This design was run with modified .lib files in place of the original ASAP7 PDK's. Gate delays, capacitances and power were changed (see the excerpt below), so these are not the results of the original ASAP7. The PDK's .lef, .gds and wire RC files are unchanged.

$ cat config.mk
export PLATFORM = asap7
export DESIGN_NAME = uart_rx
export DESIGN_NICKNAME = d
export VERILOG_FILES = /design/src/rtl/uart_rx.sv
export SDC_FILE = /design/constraint.sdc
export NUM_CORES = 1
export LEC_CHECK = 0
export BC_NLDM_LIB_FILES = /design/modified/asap7sc7p5t_AO_RVT_FF_nldm_211120.lib /design/modified/asap7sc7p5t_INVBUF_RVT_FF_nldm_220122.lib /design/modified/asap7sc7p5t_OA_RVT_FF_nldm_211120.lib /design/modified/asap7sc7p5t_SIMPLE_RVT_FF_nldm_211120.lib /design/modified/asap7sc7p5t_SEQ_RVT_FF_nldm_220123.lib
export BUFFER_PORTS_ARGS = -buffer_cell BUFx2_ASAP7_75t_R
export CORE_MARGIN = 1
export CORE_UTILIZATION = 54
export CORNER = BC
export DETAILED_ROUTE_END_ITERATION = 8
export GPL_ROUTABILITY_DRIVEN = 0
export PLACE_DENSITY = 0.78
export SLEW_MARGIN = 25
export SYNTH_ARGS = -nofsm -noshare
export SYNTH_HDL_FRONTEND = slang
export SYNTH_SLANG_ARGS = --single-unit
$ cat constraint.sdc
# times in ps, capacitances in fF
create_clock -name clk -period 385 [get_ports clk]
set_input_delay 77 -clock clk [delete_from_list [all_inputs] [get_ports clk]]
set_output_delay 77 -clock clk [all_outputs]
set_load 2 [all_outputs]
$ cat src/rtl/uart_rx.sv
// rtl/uart_rx.sv - 8N1 UART receiver with 16x oversampling, start-bit qualification and framing-error flag
module uart_rx #(
  parameter int clk_freq   = 25_000_000,
  parameter int baudrate   = 9600,
  parameter int OVERSAMPLE = 16
) (
  input  logic       clk,
  input  logic       rst,
  input  logic       rx,
  output logic [7:0] data,
  output logic       valid,
  output logic       frame_err,
  output logic       busy
);

  localparam int DIV = clk_freq / (baudrate * OVERSAMPLE);
  localparam int DW  = $clog2(DIV);
  localparam int TW  = $clog2(OVERSAMPLE);

  localparam logic [DW-1:0] DIV_LAST = DW'(DIV - 1);
  localparam logic [TW-1:0] T_MID    = TW'(OVERSAMPLE / 2 - 1);
  localparam logic [TW-1:0] T_LAST   = TW'(OVERSAMPLE - 1);

  typedef enum logic [2:0] {IDLE, START, DATA, STOP, BREAK} state_t;

  state_t        state, state_n;
  logic          rx_m, rx_s;
  logic [DW-1:0] div, div_n;
  logic [TW-1:0] tcnt, tcnt_n;
  logic [2:0]    bcnt, bcnt_n;
  logic [7:0]    sh, sh_n;
  logic [7:0]    data_n;
  logic          valid_n, ferr_n;
  logic          tick;

  // Line idles high, so the synchronizer resets to 1 to avoid a false start.
  always_ff @(posedge clk or posedge rst) begin
    if (rst) begin
      rx_m <= 1'b1;
      rx_s <= 1'b1;
    end else begin
      rx_m <= rx;
      rx_s <= rx_m;
    end
  end

  always_ff @(posedge clk or posedge rst) begin
    if (rst) begin
      state     <= IDLE;
      div       <= DIV_LAST;
      tcnt      <= '0;
      bcnt      <= '0;
      sh        <= '0;
      data      <= '0;
      valid     <= 1'b0;
      frame_err <= 1'b0;
    end else begin
      state     <= state_n;
      div       <= div_n;
      tcnt      <= tcnt_n;
      bcnt      <= bcnt_n;
      sh        <= sh_n;
      data      <= data_n;
      valid     <= valid_n;
      frame_err <= ferr_n;
    end
  end

  assign tick = (div == '0);
  assign busy = (state != IDLE);

  always_comb begin
    state_n = state;
    div_n   = div;
    tcnt_n  = tcnt;
    bcnt_n  = bcnt;
    sh_n    = sh;
    data_n  = data;
    valid_n = 1'b0;
    ferr_n  = 1'b0;

    // Holding the divider in IDLE phase-aligns ticks to the detected start edge.
    if (state == IDLE || tick) div_n = DIV_LAST;
    else                       div_n = div - 1'b1;

    case (state)
      IDLE: begin
        if (!rx_s) begin
          tcnt_n  = '0;
          state_n = START;
        end
      end
      START: begin
        if (tick) begin
          if (tcnt == T_MID) begin
            if (!rx_s) begin
              tcnt_n  = '0;
              bcnt_n  = '0;
              state_n = DATA;
            end else begin
              state_n = IDLE;
            end
          end else begin
            tcnt_n = tcnt + 1'b1;
          end
        end
      end
      DATA: begin
        if (tick) begin
          if (tcnt == T_LAST) begin
            sh_n   = {rx_s, sh[7:1]};
            tcnt_n = '0;
            bcnt_n = bcnt + 1'b1;
            if (bcnt == 3'd7) state_n = STOP;
          end else begin
            tcnt_n = tcnt + 1'b1;
          end
        end
      end
      STOP: begin
        if (tick) begin
          if (tcnt == T_LAST) begin
            tcnt_n = '0;
            if (rx_s) begin
              data_n  = sh;
              valid_n = 1'b1;
              state_n = IDLE;
            end else begin
              ferr_n  = 1'b1;
              state_n = BREAK;
            end
          end else begin
            tcnt_n = tcnt + 1'b1;
          end
        end
      end
      BREAK: begin
        if (rx_s) state_n = IDLE;
      end
      default: state_n = IDLE;
    endcase
  end

endmodule
$ cat asap7_excerpts/config.mk
# From asap7/config.mk (excerpt)
# A value set with ?= is a default, which the design's own settings replace.
export DONT_USE_CELLS          = *x1p*_ASAP7* *xp*_ASAP7*
export DONT_USE_CELLS          += SDF* ICG*
export MIN_ROUTING_LAYER       ?= M2
export MIN_CLK_ROUTING_LAYER   ?= M4
export MAX_ROUTING_LAYER       ?= M7
$ cat asap7_excerpts/tech.lef
# From asap7/lef/asap7_tech_1x_201209.lef (excerpt)
LAYER M2
  TYPE ROUTING ;
  DIRECTION HORIZONTAL ;
  WIDTH 0.018 ;
  PITCH 0.045 0.036 ;
END M2
LAYER M3
  TYPE ROUTING ;
  DIRECTION VERTICAL ;
  PITCH 0.036 ;
  WIDTH 0.018 ;
END M3
LAYER M4
  TYPE ROUTING ;
  DIRECTION HORIZONTAL ;
  PITCH 0.048 ;
  WIDTH 0.024 ;
END M4
LAYER M5
  TYPE ROUTING ;
  DIRECTION VERTICAL ;
  PITCH 0.048 ;
  WIDTH 0.024 ;
END M5
LAYER M6
  TYPE ROUTING ;
  DIRECTION HORIZONTAL ;
  PITCH 0.064 ;
  WIDTH 0.032 ;
END M6
LAYER M7
  TYPE ROUTING ;
  DIRECTION VERTICAL ;
  PITCH 0.064 ;
  WIDTH 0.032 ;
  TYPE ROUTING ;
  DIRECTION VERTICAL ;
END M7
# From asap7/lef/asap7sc7p5t_28_R_1x_220121a.lef (excerpt)
SITE asap7sc7p5t
  CLASS CORE ;
  SIZE 0.054 BY 0.270 ;
END asap7sc7p5t
$ cat asap7_excerpts/setRC.tcl
# From asap7/setRC.tcl (excerpt)
# Resistance in kohm and capacitance in fF, per um of wire. Final timing uses extracted values instead.
set_layer_rc -layer M2 -resistance 4.62311E-02 -capacitance 1.84542E-01
set_layer_rc -layer M3 -resistance 3.63251E-02 -capacitance 1.53955E-01
set_layer_rc -layer M4 -resistance 2.03083E-02 -capacitance 1.89434E-01
set_layer_rc -layer M5 -resistance 1.93005E-02 -capacitance 1.71593E-01
set_layer_rc -layer M6 -resistance 1.18619E-02 -capacitance 1.76146E-01
set_layer_rc -layer M7 -resistance 1.25311E-02 -capacitance 1.47030E-01
set_wire_rc -signal -resistance 3.23151E-02 -capacitance 1.73323E-01
set_wire_rc -clock -resistance 5.13971E-02 -capacitance 1.44549E-01
$ cat asap7_excerpts/modified/cells.lib
/* Modified .lib (not the original ASAP7 values) */
/* An excerpt, not the whole library; the values are the modified ones that the flow read. Cells:
   for some kinds of gate, the type with the most total area after synthesis. It also covers part of
   the worst setup path after synthesis. Some of that path's arcs have their delay table, with only
   the index points near the path's slews and loads. Further tables are examples, with their first
   few index points only. All files have the units and conditions of the first. Everything else is
   left out. */
/* /design/modified/asap7sc7p5t_AO_RVT_FF_nldm_211120.lib (modified) */
library (asap7sc7p5t_AO_RVT_FF_nldm_211120) {
  delay_model : table_lookup;
  capacitive_load_unit (1,ff);
  leakage_power_unit : "1pW";
  time_unit : "1ps";
  voltage_unit : "1V";
  nom_voltage : 0.77;
  lu_table_template (delay_template_7x7_x1) {
    variable_1 : input_net_transition;
    variable_2 : total_output_net_capacitance;
  }
  cell (AOI21x1_ASAP7_75t_R) {
    area : 0.11664;
    leakage_power () {
      value : 63.8262;
    }
    pin (Y) {
      direction : output;
      function : "(!A1 * !B) + (!A2 * !B)";
      timing () {
        related_pin : "A1";
        timing_sense : negative_unate;
        timing_type : combinational;
        cell_rise (delay_template_7x7_x1) {
          index_1 ("5, 10");
          index_2 ("0.36, 0.72, 1.44");
          values ( \
            "10.683, 12.5378, 16.072", \
            "12.3659, 14.428, 18.0233" \
          );
        }
      }
    }
    pin (A1) {
      direction : input;
      capacitance : 1.31418;
      rise_capacitance : 1.29668;
      fall_capacitance : 1.31418;
    }
    pin (A2) {
      direction : input;
      capacitance : 1.15516;
      rise_capacitance : 1.15417;
      fall_capacitance : 1.15516;
    }
    pin (B) {
      direction : input;
      capacitance : 1.31612;
      rise_capacitance : 1.31612;
      fall_capacitance : 1.31348;
    }
  }
}
/* /design/modified/asap7sc7p5t_INVBUF_RVT_FF_nldm_220122.lib (modified) */
library (asap7sc7p5t_INVBUF_RVT_FF_nldm_211120) {
  lu_table_template (delay_template_7x7_x1) {
    variable_1 : input_net_transition;
    variable_2 : total_output_net_capacitance;
  }
  cell (BUFx12f_ASAP7_75t_R) {
    area : 0.26244;
    pin (Y) {
      direction : output;
      function : "A";
      timing () {
        related_pin : "A";
        timing_sense : positive_unate;
        timing_type : combinational;
        cell_rise (delay_template_7x7_x1) {
          index_1 ("10, 20, 40");
          index_2 ("5.76, 11.52");
          values ( \
            "23.9222, 27.2617", \
            "28.4009, 31.779", \
            "34.5389, 37.9732" \
          );
        }
      }
    }
    pin (A) {
      direction : input;
      capacitance : 3.01803;
      rise_capacitance : 3.01803;
      fall_capacitance : 3.01242;
    }
  }
  cell (BUFx2_ASAP7_75t_R) {
    area : 0.0729;
    leakage_power () {
      value : 60.0152;
    }
    pin (Y) {
      direction : output;
      function : "A";
    }
    pin (A) {
      direction : input;
      capacitance : 0.669369;
      rise_capacitance : 0.669369;
      fall_capacitance : 0.668979;
    }
  }
  cell (INVx1_ASAP7_75t_R) {
    area : 0.04374;
    leakage_power () {
      value : 42.4011;
    }
    pin (Y) {
      direction : output;
      function : "!A";
      timing () {
        related_pin : "A";
        timing_sense : negative_unate;
        timing_type : combinational;
        cell_rise (delay_template_7x7_x1) {
          index_1 ("5, 10");
          index_2 ("0.72, 1.44");
          values ( \
            "7.82505, 10.8004", \
            "10.0519, 13.3341" \
          );
        }
      }
    }
    pin (A) {
      direction : input;
      capacitance : 0.676879;
      rise_capacitance : 0.676841;
      fall_capacitance : 0.676879;
    }
  }
}
/* /design/modified/asap7sc7p5t_OA_RVT_FF_nldm_211120.lib (modified) */
library (asap7sc7p5t_OA_RVT_FF_nldm_211120) {
  lu_table_template (delay_template_7x7_x1) {
    variable_1 : input_net_transition;
    variable_2 : total_output_net_capacitance;
  }
  power_lut_template (power_template_7x7_x1) {
    variable_1 : input_transition_time;
    variable_2 : total_output_net_capacitance;
  }
  cell (OA21x2_ASAP7_75t_R) {
    area : 0.10206;
    leakage_power () {
      value : 126.681;
    }
    pin (Y) {
      direction : output;
      function : "(A1 * B) + (A2 * B)";
      timing () {
        related_pin : "A2";
        timing_sense : positive_unate;
        timing_type : combinational;
        cell_rise (delay_template_7x7_x1) {
          index_1 ("5, 10, 20, 40");
          index_2 ("1.44, 2.88");
          values ( \
            "24.3429, 28.4059", \
            "26.5482, 30.6106", \
            "30.9101, 34.9619", \
            "36.8778, 41.0354" \
          );
        }
      }
      internal_power () {
        related_pin : "B";
        when : "(!A1 * A2)";
        rise_power (power_template_7x7_x1) {
          index_1 ("5, 10");
          index_2 ("1.44, 2.88");
          values ( \
            "0.223311, 0.233645", \
            "0.217243, 0.226891" \
          );
        }
      }
    }
    pin (A1) {
      direction : input;
      capacitance : 0.723478;
      rise_capacitance : 0.71384;
      fall_capacitance : 0.723478;
    }
    pin (A2) {
      direction : input;
      capacitance : 0.758733;
      rise_capacitance : 0.758733;
      fall_capacitance : 0.758653;
    }
    pin (B) {
      direction : input;
      capacitance : 0.744496;
      rise_capacitance : 0.744496;
      fall_capacitance : 0.736225;
    }
  }
}
/* /design/modified/asap7sc7p5t_SIMPLE_RVT_FF_nldm_211120.lib (modified) */
library (asap7sc7p5t_SIMPLE_RVT_FF_nldm_250407) {
  lu_table_template (delay_template_7x7) {
    variable_1 : input_net_transition;
    variable_2 : total_output_net_capacitance;
  }
  power_lut_template (power_template_7x7) {
    variable_1 : input_transition_time;
    variable_2 : total_output_net_capacitance;
  }
  cell (AND2x2_ASAP7_75t_R) {
    area : 0.08748;
    cell_leakage_power : 54.8337;
    leakage_power () {
      value : 54.8337;
    }
    pin (Y) {
      direction : output;
      function : "(A * B)";
      internal_power () {
        related_pin : "B";
        rise_power (power_template_7x7) {
          index_1 ("5, 10, 20");
          index_2 ("1.44, 2.88");
          values ( \
            "0.623672, 0.644499", \
            "0.614241, 0.632446", \
            "0.602373, 0.613633" \
          );
        }
      }
    }
    pin (A) {
      direction : input;
      capacitance : 0.52594;
      rise_capacitance : 0.52594;
      fall_capacitance : 0.515439;
    }
    pin (B) {
      direction : input;
      capacitance : 0.53662;
      rise_capacitance : 0.535809;
      fall_capacitance : 0.53662;
    }
  }
  cell (AND3x1_ASAP7_75t_R) {
    area : 0.08748;
    pin (Y) {
      direction : output;
      function : "(A * B * C)";
      timing () {
        related_pin : "C";
        timing_sense : positive_unate;
        timing_type : combinational;
        cell_rise (delay_template_7x7) {
          index_1 ("10, 20, 40");
          index_2 ("1.44, 2.88");
          values ( \
            "37.5439, 45.7404", \
            "39.7653, 47.9839", \
            "43.0773, 51.4355" \
          );
        }
      }
    }
    pin (A) {
      direction : input;
      capacitance : 0.607589;
      rise_capacitance : 0.606752;
      fall_capacitance : 0.607589;
    }
    pin (B) {
      direction : input;
      capacitance : 0.569576;
      rise_capacitance : 0.569576;
      fall_capacitance : 0.559187;
    }
    pin (C) {
      direction : input;
      capacitance : 0.600238;
      rise_capacitance : 0.600238;
      fall_capacitance : 0.589135;
    }
  }
  cell (AND4x2_ASAP7_75t_R) {
    area : 0.11664;
    pin (Y) {
      direction : output;
      function : "(A * B * C * D)";
      timing () {
        related_pin : "C";
        timing_sense : positive_unate;
        timing_type : combinational;
        cell_rise (delay_template_7x7) {
          index_1 ("20, 40, 80");
          index_2 ("2.88, 5.76");
          values ( \
            "57.9254, 67.7157", \
            "62.7784, 72.6684", \
            "70.4821, 80.4538" \
          );
        }
      }
    }
    pin (A) {
      direction : input;
      capacitance : 0.610869;
      rise_capacitance : 0.609864;
      fall_capacitance : 0.610869;
    }
    pin (B) {
      direction : input;
      capacitance : 0.570687;
      rise_capacitance : 0.570687;
      fall_capacitance : 0.560526;
    }
    pin (C) {
      direction : input;
      capacitance : 0.568571;
      rise_capacitance : 0.568571;
      fall_capacitance : 0.558081;
    }
    pin (D) {
      direction : input;
      capacitance : 0.585061;
      rise_capacitance : 0.585061;
      fall_capacitance : 0.57369;
    }
  }
  cell (NAND2x1_ASAP7_75t_R) {
    area : 0.08748;
    cell_leakage_power : 92.739;
    leakage_power () {
      value : 92.739;
    }
    pin (Y) {
      direction : output;
      function : "(!A) + (!B)";
      timing () {
        related_pin : "A";
        timing_sense : negative_unate;
        timing_type : combinational;
        cell_rise (delay_template_7x7) {
          index_1 ("5, 10");
          index_2 ("0.72, 1.44, 2.88");
          values ( \
            "15.8201, 19.9047, 27.8446", \
            "19.1637, 23.2727, 31.2667" \
          );
        }
      }
    }
    pin (A) {
      direction : input;
      capacitance : 1.02503;
      rise_capacitance : 1.02503;
      fall_capacitance : 0.993044;
    }
    pin (B) {
      direction : input;
      capacitance : 1.02652;
      rise_capacitance : 1.02499;
      fall_capacitance : 1.02652;
    }
  }
  cell (NOR2x1_ASAP7_75t_R) {
    area : 0.08748;
    cell_leakage_power : 57.7999;
    leakage_power () {
      value : 57.7999;
    }
    pin (Y) {
      direction : output;
      function : "(!A * !B)";
      timing () {
        related_pin : "A";
        timing_sense : negative_unate;
        timing_type : combinational;
        cell_rise (delay_template_7x7) {
          index_1 ("5, 10");
          index_2 ("0.72, 1.44");
          values ( \
            "7.75681, 9.91643", \
            "9.1501, 11.3786" \
          );
        }
      }
    }
    pin (A) {
      direction : input;
      capacitance : 1.3618;
      rise_capacitance : 1.31594;
      fall_capacitance : 1.3618;
    }
    pin (B) {
      direction : input;
      capacitance : 1.38024;
      rise_capacitance : 1.38024;
      fall_capacitance : 1.37779;
    }
  }
  cell (OR4x1_ASAP7_75t_R) {
    area : 0.10206;
    cell_leakage_power : 58.7295;
    leakage_power () {
      value : 58.7295;
    }
    pin (Y) {
      direction : output;
      function : "(A) + (B) + (C) + (D)";
      timing () {
        related_pin : "A";
        timing_sense : positive_unate;
        timing_type : combinational;
        cell_rise (delay_template_7x7) {
          index_1 ("5, 10, 20");
          index_2 ("0.72, 1.44, 2.88");
          values ( \
            "15.6071, 18.8296, 24.873", \
            "17.8371, 21.0634, 27.1245", \
            "20.911, 24.2017, 30.3144" \
          );
        }
      }
    }
    pin (A) {
      direction : input;
      capacitance : 0.775177;
      rise_capacitance : 0.775177;
      fall_capacitance : 0.773348;
    }
    pin (B) {
      direction : input;
      capacitance : 0.724101;
      rise_capacitance : 0.71053;
      fall_capacitance : 0.724101;
    }
    pin (C) {
      direction : input;
      capacitance : 0.722554;
      rise_capacitance : 0.707606;
      fall_capacitance : 0.722554;
    }
    pin (D) {
      direction : input;
      capacitance : 0.743923;
      rise_capacitance : 0.727671;
      fall_capacitance : 0.743923;
    }
  }
  cell (TIEHIx1_ASAP7_75t_R) {
    area : 0.04374;
    cell_leakage_power : 1.13295;
    leakage_power () {
      value : 1.13295;
    }
    pin (H) {
      direction : output;
      function : "1";
    }
  }
  cell (XOR2x2_ASAP7_75t_R) {
    area : 0.16038;
    cell_leakage_power : 154.566;
    leakage_power () {
      value : 154.566;
    }
    pin (Y) {
      direction : output;
      function : "(A * !B) + (!A * B)";
      timing () {
        related_pin : "A";
        timing_sense : non_unate;
        timing_type : combinational;
        cell_rise (delay_template_7x7) {
          index_1 ("5, 10, 20");
          index_2 ("1.44, 2.88, 5.76");
          values ( \
            "47.8806, 53.2393, 62.3614", \
            "50.9221, 56.2893, 65.4095", \
            "56.2116, 61.5833, 70.7093" \
          );
        }
      }
    }
    pin (A) {
      direction : input;
      capacitance : 1.25474;
      rise_capacitance : 1.15759;
      fall_capacitance : 1.25474;
    }
    pin (B) {
      direction : input;
      capacitance : 1.36299;
      rise_capacitance : 1.36299;
      fall_capacitance : 1.35475;
    }
  }
}
/* /design/modified/asap7sc7p5t_SEQ_RVT_FF_nldm_220123.lib (modified) */
library (asap7sc7p5t_SEQ_RVT_FF_nldm_220123) {
  lu_table_template (delay_template_7x7) {
    variable_1 : input_net_transition;
    variable_2 : total_output_net_capacitance;
  }
  power_lut_template (passive_power_template_7x1) {
    variable_1 : input_transition_time;
  }
  cell (DFFASRHQNx1_ASAP7_75t_R) {
    area : 0.37908;
    leakage_power () {
      value : 223.085;
    }
    pin (QN) {
      direction : output;
      function : "IQN";
      timing () {
        related_pin : "CLK";
        timing_sense : non_unate;
        timing_type : rising_edge;
        cell_rise (delay_template_7x7) {
          index_1 ("5, 10, 20");
          index_2 ("1.44, 2.88, 5.76");
          values ( \
            "81.3564, 93.0739, 112.527", \
            "84.422, 96.1451, 115.594", \
            "89.8655, 101.588, 121.042" \
          );
        }
      }
    }
    pin (CLK) {
      direction : input;
      capacitance : 0.543404;
      rise_capacitance : 0.543404;
      fall_capacitance : 0.543195;
      internal_power () {
        when : "(!D * !RESETN * !SETN * !QN)";
        rise_power (passive_power_template_7x1) {
          index_1 ("5, 10");
          values ( \
            "0.2676, 0.263728" \
          );
        }
      }
    }
    pin (D) {
      direction : input;
      capacitance : 0.673303;
      rise_capacitance : 0.673303;
      fall_capacitance : 0.670152;
    }
    pin (RESETN) {
      direction : input;
      capacitance : 0.867142;
      rise_capacitance : 0.867142;
      fall_capacitance : 0.864327;
    }
    pin (SETN) {
      direction : input;
      capacitance : 1.25762;
      rise_capacitance : 1.25508;
      fall_capacitance : 1.25762;
    }
    ff (IQN,IQNN) {
      clear : "!SETN";
      clocked_on : "CLK";
      next_state : "!D";
      preset : "!RESETN";
    }
  }
}
# results with the modified .lib
Use of the excerpt's cells after synthesis

Instances and area:

| library cell     | count | area (sq um) |
|---|---|---|
| DFFASRHQNx1      | 38    | 14.405 |
| OA21x2           | 17    | 1.735 |
| AND2x2           | 15    | 1.312 |
| AOI21x1          | 11    | 1.283 |
| AND3x1           | 14    | 1.225 |
| NAND2x1          | 12    | 1.050 |
| INVx1            | 21    | 0.919 |
| NOR2x1           | 8     | 0.700 |
| OR4x1            | 6     | 0.612 |
| BUFx2            | 6     | 0.437 |
| XOR2x2           | 2     | 0.321 |
| BUFx12f          | 1     | 0.262 |
| AND4x2           | 1     | 0.117 |
| TIEHIx1          | 1     | 0.044 |
| other types (14) | 40    | 4.578 |
| all cells        | 193   | 29.000 |

Slew, load and delay along the worst setup path after synthesis

Ideal clock, no wire load.

Path type: register to register
Launch clock arrival: 0.0 ps

Arc by arc:

| library cell | timing arc | transitions | slew at the input (ps) | load capacitance (fF) | cell delay (ps) |
|---|---|---|---|---|---|
| DFFASRHQNx1  | CLK->QN    | rise->rise  | 0.0                    | 3.63                  | 95.1 |
| AND4x2       | C->Y       | rise->rise  | 63.7                   | 3.62                  | 69.9 |
| AND3x1       | C->Y       | rise->rise  | 36.0                   | 1.55                  | 43.0 |
| BUFx6f       | A->Y       | rise->rise  | 26.4                   | 5.53                  | 32.4 |
| AND3x1       | A->Y       | rise->rise  | 17.0                   | 1.55                  | 40.5 |
| BUFx6f       | A->Y       | rise->rise  | 26.4                   | 9.17                  | 35.8 |
| BUFx12f      | A->Y       | rise->rise  | 23.4                   | 8.12                  | 30.8 |
| OA21x2       | A2->Y      | rise->rise  | 15.9                   | 0.67                  | 27.0 |

Arrival time: 374.5 ps
Data required time: 354.7 ps
Path slack: -19.8 ps

# results with the modified .lib
==> results.md <==
* Status: complete, no violations
* Number of fillers in the final layout at 295
* Min-Delay Path Class: input port to flop
* Syn Area/Cell at 0.150 µm²
* Share of Yosys cell area claimed by the top area cell type at 0.497
* Ys async rst share at 1.00
* Ratio of cells with drive above 1 in the final layout at 0.357
* Post-route ant nets at 0
* Switch share at 0.366
* Cell Area, Synth at 29.0 µm²
* Fin util at 0.689
* Htree depth at 2
* Worst R2R Start: state[1]$_DFFE_PP0P_
* Sequential power share at 0.437
* Final setup vio count at 0
* GRT M4 Usage at 0.0239
* Synth cell count leaders: DFFASRHQNx1 (38), INVx1 (21), OA21x2 (17)
* Worst setup path start: state[1]$_DFFE_PP0P_
* Crit Path Category: flop to flop
* Synthesized flop and latch total at 38
* Root Buffer: BUFx2
* Setup Total Neg Slack at 0 ps
* Initial DRC Count at 34
* Vias per inst at 6.08
* Port buffer count at 13
* Row cnt at 26
* Total global routing overflow at 0
* Setup Skew at 7.44 ps
* Routed WL per cell at 1.45 µm
* Busiest grt layer: M2
* TritonCTS clock tree: built
* Pwr Total at 0.163 mW
* Clock Path Buffers at 2
* Clk Latency, worst-skew pair at 77 ps
* # clock sinks at 38
* GRT Resource Usage Total at 0.0692
* Final Critical Period at 381 ps
* LEAKAGE at 18.6 nW
* Min-delay src: rx
* Final worst setup slack at 4.42 ps
* TritonCTS buffer count at 5
* DP Wirelength at 350 µm
* Sequential Area at 14.4 µm²
* Die Ht at 9.33 µm
* Actual slew at the worst max-slew pin at 126 ps
* Clock power frac at 0.509
* Max-Cap Viols at 0
* Count of final hold-check violations at 0
* Net load switching power at 0.0594 mW
* Most used DFF post-synth: DFFASRHQNx1
* F_max at 2630 MHz
* Count leader, synth: DFFASRHQNx1
* Synth Instances at 193
* M2 GRT Util at 0.156
* Seq/Total Area, Yosys at 0.497
* Syn-to-layout area delta at 21.6%
* Ports at 14
* Chip width at 9.33 µm
* Worst slew margin at 0.608
* Die footprint at 87.0 µm²
* DRC violations left at 0
* Synth warn at 1
* Pre-CTS setup slack at 5.78 ps
* Peak supply drop at 1.16 mV
* M3 Use GR at 0.137
* Initial Util at 0.567
* RSZ-0062 raised after global routing: false
* Arr. time, crit path at 437 ps
* Largest net degree at the start of global routing at 24
* Total wire length at 464 µm
* Yosys top cell by area: DFFASRHQNx1
* Pre-Repair DR Iteration Count at 3
* Number of global-route vias before repair at 1789
* Final nets at 272
* First-pass GRT wire length at 780 µm
* Area used by multi-input combinational logic at 12.7 µm²
* CP max FO at 6
* Critical path endpoint category: flop
* Vias at 1952
* Yosys cell types at 28
* Power Density at 4610 nW/µm²
* CTS clk-pin slew, worst paths at 47 ps
* Top cells by area, synth: DFFASRHQNx1 (50%), OA21x2 (6.0%), AND2x2 (4.5%)
* Pint at 0.103 mW
* CP Data Required Time at 441 ps
* Core area at 51.2 µm²
* Comb power frac at 0.054
* Ant diodes at 0
* Slew Limit Fails at 0
* WHS at 8.93 ps
* Period utilization at 0.989
* Startpoint types: flop
[flip-flops by register name (all words and copies together), names as in the netlist]
| register | cells |
|---|---|
| bcnt | 3 |
| data | 8 |
| div | 8 |
| frame_err | 1 |
| rx_m | 1 |
| rx_s | 1 |
| sh | 8 |
| state | 3 |
| tcnt | 4 |
| valid | 1 |
[layout make-up]
type / instances / share of cell area
tap: 52 / 0.0430
sequential: 38 / 0.409
inverter: 21 / 0.0273
tie: 38 / 0.0471
timing repair buffer: 41 / 0.0976
clock inverter: 1 / 0.00207
multi-input combinational: 124 / 0.359
clock buffer: 6 / 0.0153
[cell usage in the layout, fill, tap and decap left out, drive strengths merged]
| cell type | count |
|---|---|
| NAND2 | 12 |
| TIEHI | 38 |
| DFFASRHQN | 38 |
| AND5 | 2 |
| AND4 | 4 |
| AO22 | 1 |
| AO21 | 6 |
| AOI21 | 11 |
| INV | 22 |
| OR4 | 6 |
| OA211 | 5 |
| BUF | 47 |
| OR3 | 5 |
| OR2 | 2 |
| OAI21 | 7 |
| AND3 | 14 |
| NAND3 | 1 |
| OAI22 | 2 |
| NOR3 | 2 |
| XOR2 | 2 |
| NOR2 | 8 |
| AND2 | 16 |
| XNOR2 | 1 |
| OA21 | 17 |
[critical path, stage by stage (launching register included)]
cell and delay [ps]:
DFFASRHQNx1 108, BUFx3 49, INVx1 30, AND4x1 53, OA21x2 39, AND3x1 46
AO21x1 34
[kinds of logic (layout without fill, tap and decap cells)]
group,after synthesis,count (layout),synth area share
xor+xnor,3,3,0.0166
other cells,1,38,0.00151
simple gates,72,72,0.234
buf+inv,30,69,0.0659
compound gates,49,49,0.185
flops,38,38,0.497
[metrics by stage]
step	instances	instance area [µm²]
3_3_place_gp	306	33.9
6_report	321	35.3
2_1_floorplan	230	30.6
3_5_place_dp	306	33.9
4_1_cts	318	34.9
5_1_grt	321	35.3
[layer usage]
layer	up-vias	wire length [µm]
M7	-	0
M6	0	0
M5	0	10
M4	11	35
M3	91	237
M2	1085	180
M1	765	-
[path summary, 6_finish.rpt]
kind / to / slack, ps / cells after the start
setup reg to reg: bcnt[2]$_DFFE_PP0P_ / 4 / 6
setup / recovery: bcnt[2]$_DFFE_PP0P_ / 4 / 6
hold / removal: rx_m$_DFF_PP1_ / 9 / 2
min in group asynchronous: div[4]$_DFF_PP0_ / 13 / 3
hold reg to reg: rx_s$_DFF_PP1_ / 63 / 1
max in group asynchronous: bcnt[1]$_DFFE_PP0P_ / 249 / 4
[power groups by stage]
stage | clock (mW) | sequential, mW | combinational [mW]
6_report | 0.0827 | 0.0711 | 0.00876
5_1_grt | 0.0874 | 0.0713 | 0.00943
3_5_place_dp | 0 | 0.0732 | 0.00820
2_1_floorplan | 0 | 0.0731 | 0.00677
4_1_cts | 0.0837 | 0.0711 | 0.00865
3_3_place_gp | 0 | 0.0732 | 0.00815
[what timing repair did]
action / 4_1_cts / 5_1_grt
pin swaps: 0 / 2
endpoints found under the hold margin: 11 / 0
gates resized for setup: 1 / 3
setup endpoints to repair: 3 / 5
setup buffers: 3 / 3
gates cloned: 0 / 0
hold buffers: 2 / 0
Note: power is estimated with default switching activity, not from simulation.
